This run uses the ASAP7 PDK with modified .lib files. The gates' delay, capacitance and power values were changed, so the results differ from those of the original ASAP7. The other PDK files (.lef, .gds, wire RC) are unchanged.

### config.mk
export PLATFORM = asap7
export DESIGN_NAME = pipeline_stall_ctrl
export DESIGN_NICKNAME = d
export VERILOG_FILES = /design/src/rtl/pipeline_stall_ctrl.sv
export SDC_FILE = /design/constraint.sdc
export NUM_CORES = 1
export LEC_CHECK = 0
export BC_NLDM_LIB_FILES = /design/modified/asap7sc7p5t_AO_RVT_FF_nldm_211120.lib /design/modified/asap7sc7p5t_INVBUF_RVT_FF_nldm_220122.lib /design/modified/asap7sc7p5t_OA_RVT_FF_nldm_211120.lib /design/modified/asap7sc7p5t_SIMPLE_RVT_FF_nldm_211120.lib /design/modified/asap7sc7p5t_SEQ_RVT_FF_nldm_220123.lib
export BUFFER_PORTS_ARGS = -buffer_cell BUFx4_ASAP7_75t_R
export CAP_MARGIN = 40
export CORE_MARGIN = 1.5
export CORE_UTILIZATION = 50
export CORNER = BC
export DETAILED_ROUTE_END_ITERATION = 10
export PLACE_DENSITY = 0.83
export SYNTH_ARGS = -nofsm -noshare
export SYNTH_HDL_FRONTEND = slang
export SYNTH_SLANG_ARGS = --single-unit
### constraint.sdc
# times in ps, capacitances in fF
create_clock -name clk -period 190 [get_ports clk]
set_input_delay 28.5 -clock clk [delete_from_list [all_inputs] [get_ports clk]]
set_output_delay 28.5 -clock clk [all_outputs]
set_load 5 [all_outputs]
### src/rtl/pipeline_stall_ctrl.sv
// ---------------------------------------------------------------------------
// pipeline_stall_ctrl
//
// Central stall/flush sequencer for the 5-stage pipeline (PC, fd, dx, xm, mw).
// A registered three-state FSM (RUN, MEM_WAIT, FLUSH) decides each cycle
// whether the pipeline:
//   - advances,
//   - holds with a bubble into xm,
//   - waits on data memory, or
//   - squashes wrong-path instructions.
// Stage controls are Mealy outputs derived from the current state and inputs.
//
// Optional feature macro: STALL_COUNTER_EN
//   When defined, stall_cnt_o counts the cycles in which pc_en_o is low.
//   When undefined, stall_cnt_o is tied to zero.
//
// Parameters:
//   MEM_TIMEOUT  MEM_WAIT cycles without an ack before mem_timeout_o is set (>=1)
//   MAX_BUBBLE   consecutive bubble cycles before hazard_err_o is set (>=1)
//   CNT_W        width of the optional stall counter
//
// Ports:
//   clk             pipeline clock, rising edge
//   reset           synchronous, active-high reset
//   bubble_i        load/store-use bubble request from hazard detection
//   branch_taken_i  branch resolved taken in dx this cycle
//   mem_req_i       xm holds a valid load/store this cycle
//   mem_ack_i       data memory completes the xm access this cycle
//   pc_en_o         PC update enable
//   fd_en_o         fd register enable
//   fd_flush_o      load a NOP into fd
//   dx_en_o         dx register enable
//   dx_flush_o      load a NOP into dx
//   xm_en_o         xm register enable
//   xm_flush_o      load a NOP into xm
//   mw_flush_o      load a NOP into mw (mw always clocks)
//   mem_timeout_o   sticky: memory ack overdue
//   hazard_err_o    sticky: bubble persisted too long
//   stall_cnt_o     stall-cycle count (zero unless STALL_COUNTER_EN is defined)
// ---------------------------------------------------------------------------
module pipeline_stall_ctrl #(
  parameter int MEM_TIMEOUT = 16,
  parameter int MAX_BUBBLE  = 2,
  parameter int CNT_W       = 32
) (
  input  logic             clk,
  input  logic             reset,
  input  logic             bubble_i,
  input  logic             branch_taken_i,
  input  logic             mem_req_i,
  input  logic             mem_ack_i,
  output logic             pc_en_o,
  output logic             fd_en_o,
  output logic             fd_flush_o,
  output logic             dx_en_o,
  output logic             dx_flush_o,
  output logic             xm_en_o,
  output logic             xm_flush_o,
  output logic             mw_flush_o,
  output logic             mem_timeout_o,
  output logic             hazard_err_o,
  output logic [CNT_W-1:0] stall_cnt_o
);

  localparam int TW = $clog2(MEM_TIMEOUT + 1);
  localparam int BW = $clog2(MAX_BUBBLE + 1);

  typedef enum logic [1:0] {
    RUN      = 2'd0,
    MEM_WAIT = 2'd1,
    FLUSH    = 2'd2
  } state_t;

  state_t          state_r, state_nxt_s;
  logic            pending_flush_r, pending_flush_nxt_s;
  logic [BW-1:0]   bubble_run_r, bubble_run_nxt_s;
  logic [TW-1:0]   tmo_cnt_r, tmo_cnt_nxt_s;
  logic            mem_timeout_r, hazard_err_r;
  logic            set_tmo_s, set_haz_s;
  logic            hold_s;

  logic pc_en_s, fd_en_s, fd_flush_s, dx_en_s, dx_flush_s;
  logic xm_en_s, xm_flush_s, mw_flush_s;

  // An access acked in the same cycle it is requested completes without a stall.
  assign hold_s = mem_req_i && !mem_ack_i;

  // Next-state, bookkeeping and stage-control decode.
  always_comb begin
    pc_en_s             = 1'b1;
    fd_en_s             = 1'b1;
    fd_flush_s          = 1'b0;
    dx_en_s             = 1'b1;
    dx_flush_s          = 1'b0;
    xm_en_s             = 1'b1;
    xm_flush_s          = 1'b0;
    mw_flush_s          = 1'b0;
    state_nxt_s         = state_r;
    pending_flush_nxt_s = pending_flush_r;
    bubble_run_nxt_s    = bubble_run_r;
    tmo_cnt_nxt_s       = tmo_cnt_r;
    set_tmo_s           = 1'b0;
    set_haz_s           = 1'b0;

    case (state_r)
      RUN: begin
        if (hold_s) begin
          pc_en_s     = 1'b0;
          fd_en_s     = 1'b0;
          dx_en_s     = 1'b0;
          xm_en_s     = 1'b0;
          mw_flush_s  = 1'b1;
          state_nxt_s = MEM_WAIT;
          // A branch resolved under the memory stall is replayed on the ack.
          if (branch_taken_i) begin
            pending_flush_nxt_s = 1'b1;
          end else begin
            pending_flush_nxt_s = pending_flush_r;
          end
        end else if (branch_taken_i) begin
          fd_flush_s  = 1'b1;
          dx_flush_s  = 1'b1;
          state_nxt_s = FLUSH;
        end else if (bubble_i) begin
          pc_en_s    = 1'b0;
          fd_en_s    = 1'b0;
          dx_en_s    = 1'b0;
          xm_flush_s = 1'b1;
          if (bubble_run_r != BW'(MAX_BUBBLE)) begin
            bubble_run_nxt_s = bubble_run_r + BW'(1);
          end else begin
            bubble_run_nxt_s = bubble_run_r;
          end
          // The count reaches MAX_BUBBLE on this cycle (or already sits there).
          set_haz_s = (bubble_run_r >= BW'(MAX_BUBBLE - 1));
        end else begin
          bubble_run_nxt_s = {BW{1'b0}};
        end
      end

      MEM_WAIT: begin
        if (!mem_ack_i) begin
          pc_en_s    = 1'b0;
          fd_en_s    = 1'b0;
          dx_en_s    = 1'b0;
          xm_en_s    = 1'b0;
          mw_flush_s = 1'b1;
          if (tmo_cnt_r != TW'(MEM_TIMEOUT)) begin
            tmo_cnt_nxt_s = tmo_cnt_r + TW'(1);
          end else begin
            tmo_cnt_nxt_s = tmo_cnt_r;
          end
          set_tmo_s = (tmo_cnt_r >= TW'(MEM_TIMEOUT - 1));
        end else begin
          tmo_cnt_nxt_s = {TW{1'b0}};
          if (pending_flush_r) begin
            fd_flush_s          = 1'b1;
            dx_flush_s          = 1'b1;
            pending_flush_nxt_s = 1'b0;
            state_nxt_s         = FLUSH;
          end else begin
            state_nxt_s = RUN;
          end
        end
      end

      FLUSH: begin
        // dx holds a NOP this cycle, so bubble/branch requests are stale.
        if (hold_s) begin
          pc_en_s     = 1'b0;
          fd_en_s     = 1'b0;
          dx_en_s     = 1'b0;
          xm_en_s     = 1'b0;
          mw_flush_s  = 1'b1;
          state_nxt_s = MEM_WAIT;
        end else begin
          state_nxt_s = RUN;
        end
      end

      default: begin
        state_nxt_s = RUN;
      end
    endcase
  end

  // State and sticky-flag registers.
  always_ff @(posedge clk) begin
    if (reset) begin
      state_r         <= RUN;
      pending_flush_r <= 1'b0;
      bubble_run_r    <= {BW{1'b0}};
      tmo_cnt_r       <= {TW{1'b0}};
      mem_timeout_r   <= 1'b0;
      hazard_err_r    <= 1'b0;
    end else begin
      state_r         <= state_nxt_s;
      pending_flush_r <= pending_flush_nxt_s;
      bubble_run_r    <= bubble_run_nxt_s;
      tmo_cnt_r       <= tmo_cnt_nxt_s;
      mem_timeout_r   <= mem_timeout_r | set_tmo_s;
      hazard_err_r    <= hazard_err_r | set_haz_s;
    end
  end

  // While reset is high every stage is frozen and loaded with NOPs.
  assign pc_en_o    = reset ? 1'b0 : pc_en_s;
  assign fd_en_o    = reset ? 1'b0 : fd_en_s;
  assign fd_flush_o = reset ? 1'b1 : fd_flush_s;
  assign dx_en_o    = reset ? 1'b0 : dx_en_s;
  assign dx_flush_o = reset ? 1'b1 : dx_flush_s;
  assign xm_en_o    = reset ? 1'b0 : xm_en_s;
  assign xm_flush_o = reset ? 1'b1 : xm_flush_s;
  assign mw_flush_o = reset ? 1'b1 : mw_flush_s;

  assign mem_timeout_o = mem_timeout_r;
  assign hazard_err_o  = hazard_err_r;

`ifdef STALL_COUNTER_EN
  logic [CNT_W-1:0] stall_cnt_r;

  // Stall-cycle counter; wraps naturally at 2^CNT_W.
  always_ff @(posedge clk) begin
    if (reset) begin
      stall_cnt_r <= {CNT_W{1'b0}};
    end else if (!pc_en_o) begin
      stall_cnt_r <= stall_cnt_r + {{(CNT_W-1){1'b0}}, 1'b1};
    end else begin
      stall_cnt_r <= stall_cnt_r;
    end
  end

  assign stall_cnt_o = stall_cnt_r;
`else
  assign stall_cnt_o = {CNT_W{1'b0}};
`endif

endmodule

### asap7_excerpts/config.mk
# From asap7/config.mk (excerpt)
# The design's config.mk overrides what is set with ?=.
export DONT_USE_CELLS          = *x1p*_ASAP7* *xp*_ASAP7*
export DONT_USE_CELLS          += SDF* ICG*
export MIN_ROUTING_LAYER       ?= M2
export MIN_CLK_ROUTING_LAYER   ?= M4
export MAX_ROUTING_LAYER       ?= M7
### asap7_excerpts/tech.lef
# From asap7/lef/asap7_tech_1x_201209.lef (excerpt)
LAYER M1
  TYPE ROUTING ;
  DIRECTION VERTICAL ;
  PITCH 0.036 ;
  WIDTH 0.018 ;
END M1
LAYER M2
  TYPE ROUTING ;
  DIRECTION HORIZONTAL ;
  WIDTH 0.018 ;
  PITCH 0.045 0.036 ;
END M2
LAYER M3
  TYPE ROUTING ;
  DIRECTION VERTICAL ;
  PITCH 0.036 ;
  WIDTH 0.018 ;
END M3
LAYER M4
  TYPE ROUTING ;
  DIRECTION HORIZONTAL ;
  PITCH 0.048 ;
  WIDTH 0.024 ;
END M4
LAYER M5
  TYPE ROUTING ;
  DIRECTION VERTICAL ;
  PITCH 0.048 ;
  WIDTH 0.024 ;
END M5
LAYER M6
  TYPE ROUTING ;
  DIRECTION HORIZONTAL ;
  PITCH 0.064 ;
  WIDTH 0.032 ;
END M6
LAYER M7
  TYPE ROUTING ;
  DIRECTION VERTICAL ;
  PITCH 0.064 ;
  WIDTH 0.032 ;
  TYPE ROUTING ;
  DIRECTION VERTICAL ;
END M7
# From asap7/lef/asap7sc7p5t_28_R_1x_220121a.lef (excerpt)
SITE asap7sc7p5t
  CLASS CORE ;
  SIZE 0.054 BY 0.270 ;
END asap7sc7p5t
### asap7_excerpts/setRC.tcl
# From asap7/setRC.tcl (excerpt)
# Resistance in kohm and capacitance in fF, per um of wire. Final timing uses extracted values instead.
set_layer_rc -layer M2 -resistance 4.62311E-02 -capacitance 1.84542E-01
set_layer_rc -layer M3 -resistance 3.63251E-02 -capacitance 1.53955E-01
set_layer_rc -layer M4 -resistance 2.03083E-02 -capacitance 1.89434E-01
set_layer_rc -layer M5 -resistance 1.93005E-02 -capacitance 1.71593E-01
set_layer_rc -layer M6 -resistance 1.18619E-02 -capacitance 1.76146E-01
set_layer_rc -layer M7 -resistance 1.25311E-02 -capacitance 1.47030E-01
set_wire_rc -signal -resistance 3.23151E-02 -capacitance 1.73323E-01
set_wire_rc -clock -resistance 5.13971E-02 -capacitance 1.44549E-01
### asap7_excerpts/modified/cells.lib
/* modified .lib: these are not the original PDK's values */
/* An excerpt, not the whole library; the values are the modified ones that the flow read. It holds,
   for a selection of cell families, the type with the most instances after synthesis. Some cells of
   the worst setup path after layout are included. Delay tables are given for some arcs of that
   path, cut to the rows and columns near its slews and loads. The other tables are samples, cut to
   their first index points. All files have the units and conditions of the first. Other cells,
   attributes and tables are omitted. */
/* /design/modified/asap7sc7p5t_AO_RVT_FF_nldm_211120.lib (modified) */
library (asap7sc7p5t_AO_RVT_FF_nldm_211120) {
  delay_model : table_lookup;
  capacitive_load_unit (1,ff);
  leakage_power_unit : "1pW";
  time_unit : "1ps";
  voltage_unit : "1V";
  nom_voltage : 0.77;
  lu_table_template (delay_template_7x7_x1) {
    variable_1 : input_net_transition;
    variable_2 : total_output_net_capacitance;
  }
  power_lut_template (power_template_7x7_x1) {
    variable_1 : input_transition_time;
    variable_2 : total_output_net_capacitance;
  }
  cell (AO21x1_ASAP7_75t_R) {
    area : 0.08748;
    leakage_power () {
      value : 50.0292;
    }
    pin (Y) {
      direction : output;
      function : "(A1 * A2) + (B)";
      timing () {
        related_pin : "A1";
        timing_sense : positive_unate;
        timing_type : combinational;
        cell_fall (delay_template_7x7_x1) {
          index_1 ("5, 10");
          index_2 ("0.72, 1.44");
          values ( \
            "10.978, 12.6596", \
            "12.1272, 13.8079" \
          );
        }
      }
      internal_power () {
        related_pin : "B";
        when : "(!A1 * !A2)";
        rise_power (power_template_7x7_x1) {
          index_1 ("5, 10");
          index_2 ("0.72, 1.44");
          values ( \
            "0.118335, 0.123902", \
            "0.112653, 0.117234" \
          );
        }
      }
    }
    pin (A1) {
      direction : input;
      capacitance : 0.638608;
      rise_capacitance : 0.638608;
      fall_capacitance : 0.629945;
    }
    pin (A2) {
      direction : input;
      capacitance : 0.653198;
      rise_capacitance : 0.653198;
      fall_capacitance : 0.653021;
    }
    pin (B) {
      direction : input;
      capacitance : 0.653497;
      rise_capacitance : 0.645623;
      fall_capacitance : 0.653497;
    }
  }
}
/* /design/modified/asap7sc7p5t_INVBUF_RVT_FF_nldm_220122.lib (modified) */
library (asap7sc7p5t_INVBUF_RVT_FF_nldm_211120) {
  lu_table_template (delay_template_7x7_x1) {
    variable_1 : input_net_transition;
    variable_2 : total_output_net_capacitance;
  }
  power_lut_template (power_template_7x7_x1) {
    variable_1 : input_transition_time;
    variable_2 : total_output_net_capacitance;
  }
  cell (BUFx2_ASAP7_75t_R) {
    area : 0.0729;
    leakage_power () {
      value : 79.1505;
    }
    pin (Y) {
      direction : output;
      function : "A";
      internal_power () {
        related_pin : "A";
        rise_power (power_template_7x7_x1) {
          index_1 ("5, 10");
          index_2 ("1.44, 2.88, 5.76");
          values ( \
            "0.159968, 0.167268, 0.175016", \
            "0.15518, 0.161536, 0.168913" \
          );
        }
      }
    }
    pin (A) {
      direction : input;
      capacitance : 0.588583;
      rise_capacitance : 0.588583;
      fall_capacitance : 0.58824;
    }
  }
  cell (BUFx4_ASAP7_75t_R) {
    area : 0.10206;
    pin (Y) {
      direction : output;
      function : "A";
      timing () {
        related_pin : "A";
        timing_sense : positive_unate;
        timing_type : combinational;
        cell_fall (delay_template_7x7_x1) {
          index_1 ("5, 10");
          index_2 ("2.88, 5.76");
          values ( \
            "11.5579, 13.1226", \
            "12.4763, 14.0697" \
          );
        }
      }
    }
    pin (A) {
      direction : input;
      capacitance : 0.593605;
      rise_capacitance : 0.593605;
      fall_capacitance : 0.593119;
    }
  }
  cell (INVx1_ASAP7_75t_R) {
    area : 0.04374;
    leakage_power () {
      value : 33.9208;
    }
    pin (Y) {
      direction : output;
      function : "!A";
      timing () {
        related_pin : "A";
        timing_sense : negative_unate;
        timing_type : combinational;
        cell_rise (delay_template_7x7_x1) {
          index_1 ("5, 10");
          index_2 ("0.72, 1.44, 2.88");
          values ( \
            "3.29476, 4.54755, 7.0007", \
            "4.23236, 5.61434, 8.05645" \
          );
        }
      }
    }
    pin (A) {
      direction : input;
      capacitance : 0.690553;
      rise_capacitance : 0.690515;
      fall_capacitance : 0.690553;
    }
  }
}
/* /design/modified/asap7sc7p5t_OA_RVT_FF_nldm_211120.lib (modified) */
library (asap7sc7p5t_OA_RVT_FF_nldm_211120) {
  lu_table_template (delay_template_7x7_x1) {
    variable_1 : input_net_transition;
    variable_2 : total_output_net_capacitance;
  }
  cell (OA211x2_ASAP7_75t_R) {
    area : 0.11664;
    leakage_power () {
      value : 90.0934;
    }
    pin (Y) {
      direction : output;
      function : "(A1 * B * C) + (A2 * B * C)";
      timing () {
        related_pin : "A1";
        timing_sense : positive_unate;
        timing_type : combinational;
        cell_rise (delay_template_7x7_x1) {
          index_1 ("5, 10, 20");
          index_2 ("1.44, 2.88, 5.76");
          values ( \
            "14.5193, 16.6826, 20.2557", \
            "15.584, 17.6756, 21.2659", \
            "17.6341, 19.7765, 23.3532" \
          );
        }
      }
    }
    pin (A1) {
      direction : input;
      capacitance : 0.773867;
      rise_capacitance : 0.767394;
      fall_capacitance : 0.773867;
    }
    pin (A2) {
      direction : input;
      capacitance : 0.815699;
      rise_capacitance : 0.815196;
      fall_capacitance : 0.815699;
    }
    pin (B) {
      direction : input;
      capacitance : 0.624934;
      rise_capacitance : 0.624934;
      fall_capacitance : 0.615316;
    }
    pin (C) {
      direction : input;
      capacitance : 0.639583;
      rise_capacitance : 0.639583;
      fall_capacitance : 0.627973;
    }
  }
}
/* /design/modified/asap7sc7p5t_SIMPLE_RVT_FF_nldm_211120.lib (modified) */
library (asap7sc7p5t_SIMPLE_RVT_FF_nldm_250407) {
  lu_table_template (delay_template_7x7) {
    variable_1 : input_net_transition;
    variable_2 : total_output_net_capacitance;
  }
  cell (AND2x2_ASAP7_75t_R) {
    area : 0.08748;
    cell_leakage_power : 68.5421;
    leakage_power () {
      value : 68.5421;
    }
    pin (Y) {
      direction : output;
      function : "(A * B)";
      timing () {
        related_pin : "A";
        timing_sense : positive_unate;
        timing_type : combinational;
        cell_rise (delay_template_7x7) {
          index_1 ("5, 10, 20");
          index_2 ("1.44, 2.88, 5.76");
          values ( \
            "9.52887, 11.1605, 13.9751", \
            "10.1649, 11.795, 14.6058", \
            "11.3, 12.9387, 15.7579" \
          );
        }
      }
    }
    pin (A) {
      direction : input;
      capacitance : 0.672977;
      rise_capacitance : 0.672977;
      fall_capacitance : 0.659541;
    }
    pin (B) {
      direction : input;
      capacitance : 0.686643;
      rise_capacitance : 0.685605;
      fall_capacitance : 0.686643;
    }
  }
  cell (NAND2x1_ASAP7_75t_R) {
    area : 0.08748;
    cell_leakage_power : 61.3392;
    leakage_power () {
      value : 61.3392;
    }
    pin (Y) {
      direction : output;
      function : "(!A) + (!B)";
      timing () {
        related_pin : "A";
        timing_sense : negative_unate;
        timing_type : combinational;
        cell_rise (delay_template_7x7) {
          index_1 ("20, 40, 80, 160");
          index_2 ("1.44, 2.88, 5.76");
          values ( \
            "9.54908, 12.1966, 17.1937", \
            "12.7222, 16.1718, 21.7685", \
            "17.3337, 21.8771, 29.1956", \
            "24.2367, 30.2183, 39.7972" \
          );
        }
      }
    }
    pin (A) {
      direction : input;
      capacitance : 1.52136;
      rise_capacitance : 1.52136;
      fall_capacitance : 1.47389;
    }
    pin (B) {
      direction : input;
      capacitance : 1.52358;
      rise_capacitance : 1.52131;
      fall_capacitance : 1.52358;
    }
  }
  cell (NOR2x1_ASAP7_75t_R) {
    area : 0.08748;
    cell_leakage_power : 27.065;
    leakage_power () {
      value : 27.065;
    }
    pin (Y) {
      direction : output;
      function : "(!A * !B)";
      timing () {
        related_pin : "A";
        timing_sense : negative_unate;
        timing_type : combinational;
        cell_rise (delay_template_7x7) {
          index_1 ("5, 10, 20");
          index_2 ("0.72, 1.44, 2.88");
          values ( \
            "5.97205, 7.63477, 10.8868", \
            "7.04476, 8.76055, 12.0289", \
            "8.42676, 10.4725, 14.1041" \
          );
        }
      }
    }
    pin (A) {
      direction : input;
      capacitance : 1.41627;
      rise_capacitance : 1.36858;
      fall_capacitance : 1.41627;
    }
    pin (B) {
      direction : input;
      capacitance : 1.43545;
      rise_capacitance : 1.43545;
      fall_capacitance : 1.4329;
    }
  }
  cell (OR3x1_ASAP7_75t_R) {
    area : 0.08748;
    cell_leakage_power : 53.1489;
    leakage_power () {
      value : 53.1489;
    }
    pin (Y) {
      direction : output;
      function : "(A) + (B) + (C)";
      timing () {
        related_pin : "A";
        timing_sense : positive_unate;
        timing_type : combinational;
        cell_rise (delay_template_7x7) {
          index_1 ("5, 10");
          index_2 ("0.72, 1.44");
          values ( \
            "8.08828, 9.77354", \
            "9.22768, 10.9151" \
          );
        }
      }
    }
    pin (A) {
      direction : input;
      capacitance : 0.797508;
      rise_capacitance : 0.797508;
      fall_capacitance : 0.79601;
    }
    pin (B) {
      direction : input;
      capacitance : 0.748088;
      rise_capacitance : 0.733781;
      fall_capacitance : 0.748088;
    }
    pin (C) {
      direction : input;
      capacitance : 0.788447;
      rise_capacitance : 0.772459;
      fall_capacitance : 0.788447;
    }
  }
  cell (TIELOx1_ASAP7_75t_R) {
    area : 0.04374;
    cell_leakage_power : 1.55515;
    leakage_power () {
      value : 1.55515;
    }
    pin (L) {
      direction : output;
      function : "0";
    }
  }
  cell (XOR2x2_ASAP7_75t_R) {
    area : 0.16038;
    cell_leakage_power : 197.15;
    leakage_power () {
      value : 197.15;
    }
    pin (Y) {
      direction : output;
      function : "(A * !B) + (!A * B)";
      timing () {
        related_pin : "A";
        timing_sense : non_unate;
        timing_type : combinational;
        cell_rise (delay_template_7x7) {
          index_1 ("5, 10");
          index_2 ("1.44, 2.88");
          values ( \
            "19.7156, 21.9221", \
            "20.9679, 23.178" \
          );
        }
      }
    }
    pin (A) {
      direction : input;
      capacitance : 1.33441;
      rise_capacitance : 1.23108;
      fall_capacitance : 1.33441;
    }
    pin (B) {
      direction : input;
      capacitance : 1.44953;
      rise_capacitance : 1.44953;
      fall_capacitance : 1.44077;
    }
  }
}
/* /design/modified/asap7sc7p5t_SEQ_RVT_FF_nldm_220123.lib (modified) */
library (asap7sc7p5t_SEQ_RVT_FF_nldm_220123) {
  lu_table_template (delay_template_7x7) {
    variable_1 : input_net_transition;
    variable_2 : total_output_net_capacitance;
  }
  power_lut_template (passive_power_template_7x1) {
    variable_1 : input_transition_time;
  }
  cell (DFFHQNx1_ASAP7_75t_R) {
    area : 0.2916;
    leakage_power () {
      value : 116.037;
    }
    pin (QN) {
      direction : output;
      function : "IQN";
      timing () {
        related_pin : "CLK";
        timing_sense : non_unate;
        timing_type : rising_edge;
        cell_fall (delay_template_7x7) {
          index_1 ("5, 10");
          index_2 ("5.76, 11.52");
          values ( \
            "47.4, 61.2909", \
            "48.8368, 62.7139" \
          );
        }
      }
    }
    pin (CLK) {
      direction : input;
      capacitance : 0.52201;
      rise_capacitance : 0.517449;
      fall_capacitance : 0.52201;
      internal_power () {
        when : "(!D * !QN)";
        fall_power (passive_power_template_7x1) {
          index_1 ("5, 10, 20");
          values ( \
            "0.970818, 0.962981, 0.956007" \
          );
        }
      }
    }
    pin (D) {
      direction : input;
      capacitance : 0.62135;
      rise_capacitance : 0.62135;
      fall_capacitance : 0.619256;
    }
    ff (IQN,IQNN) {
      clocked_on : "CLK";
      next_state : "!D";
    }
  }
}
# results with the modified .lib
# Yosys cells after proc, flatten, opt, wreduce, memory -nomap -nowiden

Cells that the tools add are included.

Output and inout port bits: 42
Register bits: 12
Logic and storage cells: 77

Muxes and demuxes: 44
Eq/ne operators: 9
Order comparisons: 2
Reductions and logical operators: 10
Bitwise gates (word level): 4
$add $sub $neg: 2

Operators by type and width:

| operator              | number |
|---|---|
| $mux W1               | 30 |
| $mux W2               | 6 |
| $mux W5               | 2 |
| $ne A2 B2 Y1 const B  | 4 |
| $pmux W1 S2           | 4 |
| $reduce_and A4 Y1     | 2 |
| $pmux W2 S3           | 1 |
| $add A5 B1 Y5 const B | 1 |
| $ge A5 B4 Y1 const B  | 1 |
| $ne A5 B5 Y1 const B  | 1 |
| $reduce_and A2 Y1     | 2 |
| $reduce_bool A2 Y1    | 2 |
| $ne A3 B3 Y1 const B  | 1 |
| $pmux W1 S3           | 1 |
| $add A2 B1 Y2 const B | 1 |
| $eq A2 B1 Y1 const B  | 1 |
| $eq A2 B2 Y1 const B  | 1 |
| $ge A2 B1 Y1 const B  | 1 |
| $logic_not A2 Y1      | 1 |
| $ne A2 B1 Y1 const B  | 1 |
| $not A1 Y1            | 2 |
| $or A1 B1 Y1          | 2 |
| $reduce_or A2 Y1      | 1 |
| $logic_and A1 B1 Y1   | 1 |
| $logic_not A1 Y1      | 1 |

# Longest topological paths before layout

Depth in word-level cells: 6
Mapped depth: 6

# Worst setup path after synthesis

No wires, ideal clock.

Path type: reg-to-output
Start: register state_r[1]
End: output port fd_flush_o
Cell stages (with the launch flop): 7
Arrival time: 114.4 ps
Setup slack: 47.1 ps
Data required time: 161.5 ps
Cells stage by stage: DFFHQNx1 > BUFx6f > NAND2x1 > AOI21x1 > AO32x1 > AO21x1 > BUFx2

Word-level cells in the longest chain between the ends: 3
Elaborated cells between the ends (all ways): 4
Classes of those cells: 1 x eq/ne; 2 x mux; 1 x reduce/logical

Ends and longest elaborated chain:

| element                                                 | RTL line | text |
|---|---|---|
| start, declared                                         | 74       | `state_t state_r, state_nxt_s;` |
| start signal, assigned                                  | 197      | `state_r <= state_nxt_s;` |
| $eq A2 B1 Y1 / $logic_not A2 Y1 (equally long branches) | n/a      |  |
| $pmux W1 S2 *                                           | n/a      |  |
| $mux W1 *                                               | n/a      |  |
| end, declared                                           | 54       | `output logic fd_flush_o,` |

Mark *: on every way between the ends. The rest lies on a longest branch, timed or not.

# Final worst setup path

Start: register state_r[1]
End: output port fd_flush_o

Word-level cells in the longest chain between the ends: 3
Elaborated cells between the ends (all ways): 4
Classes of those cells: 1 x eq/ne; 2 x mux; 1 x reduce/logical

Ends and longest elaborated chain:

| element                                                 | RTL line | text |
|---|---|---|
| $eq A2 B1 Y1 / $logic_not A2 Y1 (equally long branches) | 105      | `case (state_r)` |
| $pmux W1 S2 *                                           | 105      |  |
| $mux W1 *                                               | 209      | `assign fd_flush_o = reset ? 1'b1 : fd_flush_s;` |

Marks and branches as above.

# Cells and area after synthesis, for the excerpt's cell types

Cells by type:

| library cell                  | number | area of all instances (sq um) |
|---|---|---|
| BUFx2                         | 37     | 2.697 |
| DFFHQNx1                      | 12     | 3.499 |
| INVx1                         | 11     | 0.481 |
| AO21x1                        | 8      | 0.700 |
| AND2x2                        | 6      | 0.525 |
| OR3x1                         | 5      | 0.437 |
| NAND2x1                       | 3      | 0.262 |
| OA211x2                       | 2      | 0.233 |
| NOR2x1                        | 2      | 0.175 |
| XOR2x2                        | 1      | 0.160 |
| TIELOx1                       | 1      | 0.044 |
| types not in the excerpt (17) | 30     | 3.353 |
| all cells                     | 118    | 12.568 |

# Worst setup path after layout, arc by arc

Extracted parasitics: loads include the wires, and delays are computed at the effective capacitance, not at the whole load.

Path type: reg-to-output
Launch clock arrival: 17.3 ps

Arcs:

| library cell | arc     | edges      | wire delay to the input (ps) | slew at the input (ps) | fanout | load capacitance (fF) | cell delay (ps) |
|---|---|---|---|---|---|---|---|
| DFFHQNx1     | CLK->QN | rise->fall | 0.0                          | 9.0                    | 7      | 8.11                  | 53.8 |
| NAND2x1      | A->Y    | fall->rise | 1.0                          | 48.7                   | 2      | 2.49                  | 16.3 |
| AOI21x1      | B->Y    | rise->fall | 0.3                          | 18.7                   | 4      | 2.93                  | 10.2 |
| AO32x1       | B2->Y   | fall->fall | 0.2                          | 15.3                   | 2      | 1.46                  | 20.4 |
| AO21x1       | A1->Y   | fall->fall | 0.1                          | 9.7                    | 2      | 1.35                  | 13.5 |
| BUFx4        | A->Y    | fall->fall | 0.1                          | 8.0                    | 1      | 5.26                  | 13.1 |

Arrival time: 146.8 ps
Data required time: 161.5 ps
Setup slack: 14.7 ps

# results with the modified .lib
==> results.cfg <==
[critical_path]
crit_fanout = 7
cp-end-kind = primary output
required_ps = 162
cp.arrival_ps = 147
path_class = flip-flop to primary output
cp-start-kind = flip-flop

[die]
dieHeight_um = 8.01
start_util_pct = 52.1
core_area_um2 = 24.1
rows = 18
pin_count = 48
die_area_um2 = 64.2
die_x_um = 8.01

[finish]
layout_common_cells = TIELOx1 (32), BUFx4 (15), DFFHQNx1 (12), INVx1 (11), AO21x1 (8)
layout_commonest_cell = TIELOx1
drive_above_1_share_pct = 26.8
design_area_um2 = 13.7
final_util_pct = 56.6
multi_input_area_um2 = 5.35
fill_cells = 139
antenna_cells = 0
register_area_um2 = 3.50
final_nets = 135
area_growth_pct = 8.82

[global_route]
grt-ovfl-total = 0
first_global_vias = 822
grt_max_degree = 12
grt_pass1_wl_um = 376
gr-usage-all-layers_pct = 4.36

[routing]
vias = 844
first_pass_iters = 2
via_per_inst = 5.18
wl_per_cell_um = 1.42
routed.top_layer = M5
wl_m4_um = 20
ant_nets = 0
drcViolationCount = 0
wl_m2_um = 81
wl_m3_um = 109
first_iter_violations = 18
drt_wl_total_um = 232

[timing]
hold_viol = 0
rsz0062_at_grt = no
slew_headroom_pct = 83.1
hold_slack_ps = 18.7
finalClockSkew_ps = 1.20
setup_viol = 0
worstMarginPinSlew_ps = 54.2
setup_ws_ps = 14.7
drv_slew = 0
fin_setup_tns_ps = 0
finalCritPeriodShare_pct = 92.3
fmax_mhz = 5700
fin_crit_ps = 175

[status]
status = finished, final reports clean

[placement]
gp_congestion = 0.478
dp_slack_ps = 35.0
place_area_um2 = 13.5
io_buffer_count = 15
hpwl_um = 201

[clock_tree]
htree_levels = 1
post-cts-setup-buffers = 0
cts_buffers = 3
cts_sinks = 12
cts_resized = 0
clk_latency_ps = 18
cts_root_buffer = BUFx2
clk_pin_slew_ps = 10
cts_tree = done
cts_buffer_depth = 2
hold_buffers = 0

[logic_synthesis]
async_flop_share_pct = 0
synth_cell_types = 28
avgSynthCellArea_um2 = 0.107
synth_seq_cells = 12
synth_flop_cell = DFFHQNx1
synthCells = 118
yosysSeqAreaShare_pct = 27.8
yosysWarnings = 1
syn-cell-area_um2 = 12.6

[power_and_ir_drop]
ir_drop_mv = 7.73
p_leak_uw = 0.00569
p_per_area_nw_per_um2 = 18700

[hold_path]
hold_path_class = input port to flip-flop

[run]
max_cap_viol_count = 0
==> state kept, by name (all words and copies together), names as in the netlist <==
signal           count
hazard_err_o         1
mem_timeout_o        1
state_r              2
tmo_cnt_r            5
pending_flush_r      1
bubble_run_r         2
==> worst max-delay path, cell delays in order, from the launching register on <==
cell	delay, ps
DFFHQNx1	54
NAND2x1	16
AOI21x1	10
AO32x1	20
AO21x1	13
BUFx4	13
==> cells in the mapped netlist, drive strengths merged (2+ instances only) <==
cell type / n / share of area [%]
OR3: 6 / 4.3
OA211: 2 / 1.9
OA21: 2 / 1.6
DFFHQN: 12 / 28
INV: 13 / 5.0
OR4: 2 / 1.6
AND4: 2 / 1.6
OAI21: 2 / 1.9
AO32: 3 / 2.8
NAND2: 3 / 2.1
NOR2: 2 / 1.4
AO21: 8 / 5.6
AND2: 6 / 4.2
AOI21: 5 / 4.6
AND3: 4 / 2.8
BUF: 40 / 24
==> worst paths after layout <==
check             slack (ps)             to  cells past startpoint           from
setup / recovery          15     fd_flush_o                      5     state_r[1]
hold / removal            19  mem_timeout_o                      2          reset
setup reg to reg          66   tmo_cnt_r[0]                      4     state_r[1]
hold reg to reg           33  mem_timeout_o                      1  mem_timeout_o
==> logic make-up (layout without fill, tap and decap cells) <==
family / Yosys count / in the layout / share of synthesized area (%)
AOI/OAI and AO/OA: 25 / 25 / 22.6
other: 1 / 32 / 0.348
DFF: 12 / 12 / 27.8
buffers and inverters: 53 / 31 / 29.2
and+or+nand+nor: 26 / 26 / 18.7
xor gates and xnor gates: 1 / 1 / 1.28
==> per-stage QoR <==
| step | power (uW) | instances |
|---|---|---|
| 6_report | 255 | 163 |
| 3_3_place_gp | 212 | 160 |
| 5_1_grt | 261 | 163 |
| 2_1_floorplan | 213 | 149 |
| 3_5_place_dp | 213 | 160 |
| 4_1_cts | 256 | 163 |
==> final cells by class <==
cell class                      instances  share of cell area, %
Clock buffer                            3                   1.60
Timing Repair Buffer                   15                   11.2
Inverter                               13                   4.58
Tie cell                               32                   10.2
Sequential cell                        12                   25.6
Multi-Input combinational cell         52                   39.1
Tap cell                               36                   7.68
==> routing by layer <==
| layer | global-route usage [%] | vias up |
|---|---|---|
| M7 | 0 | - |
| M6 | 0 | 0 |
| M5 | 1.70 | 0 |
| M4 | 2.79 | 30 |
| M3 | 8.63 | 60 |
| M2 | 8.16 | 414 |
| M1 | - | 340 |
==> where the power goes <==
group,leakage (uW),internal [uW],total (uW),switching (uW)
Combinational,0.00406,19.4,73.7,54.3
Clock,0.000119,15.3,45.0,29.7
Sequential,0.00152,132,136,4.28
Total,0.00569,167,255,88.2
No activity file was read; power rests on OpenSTA's default activity.
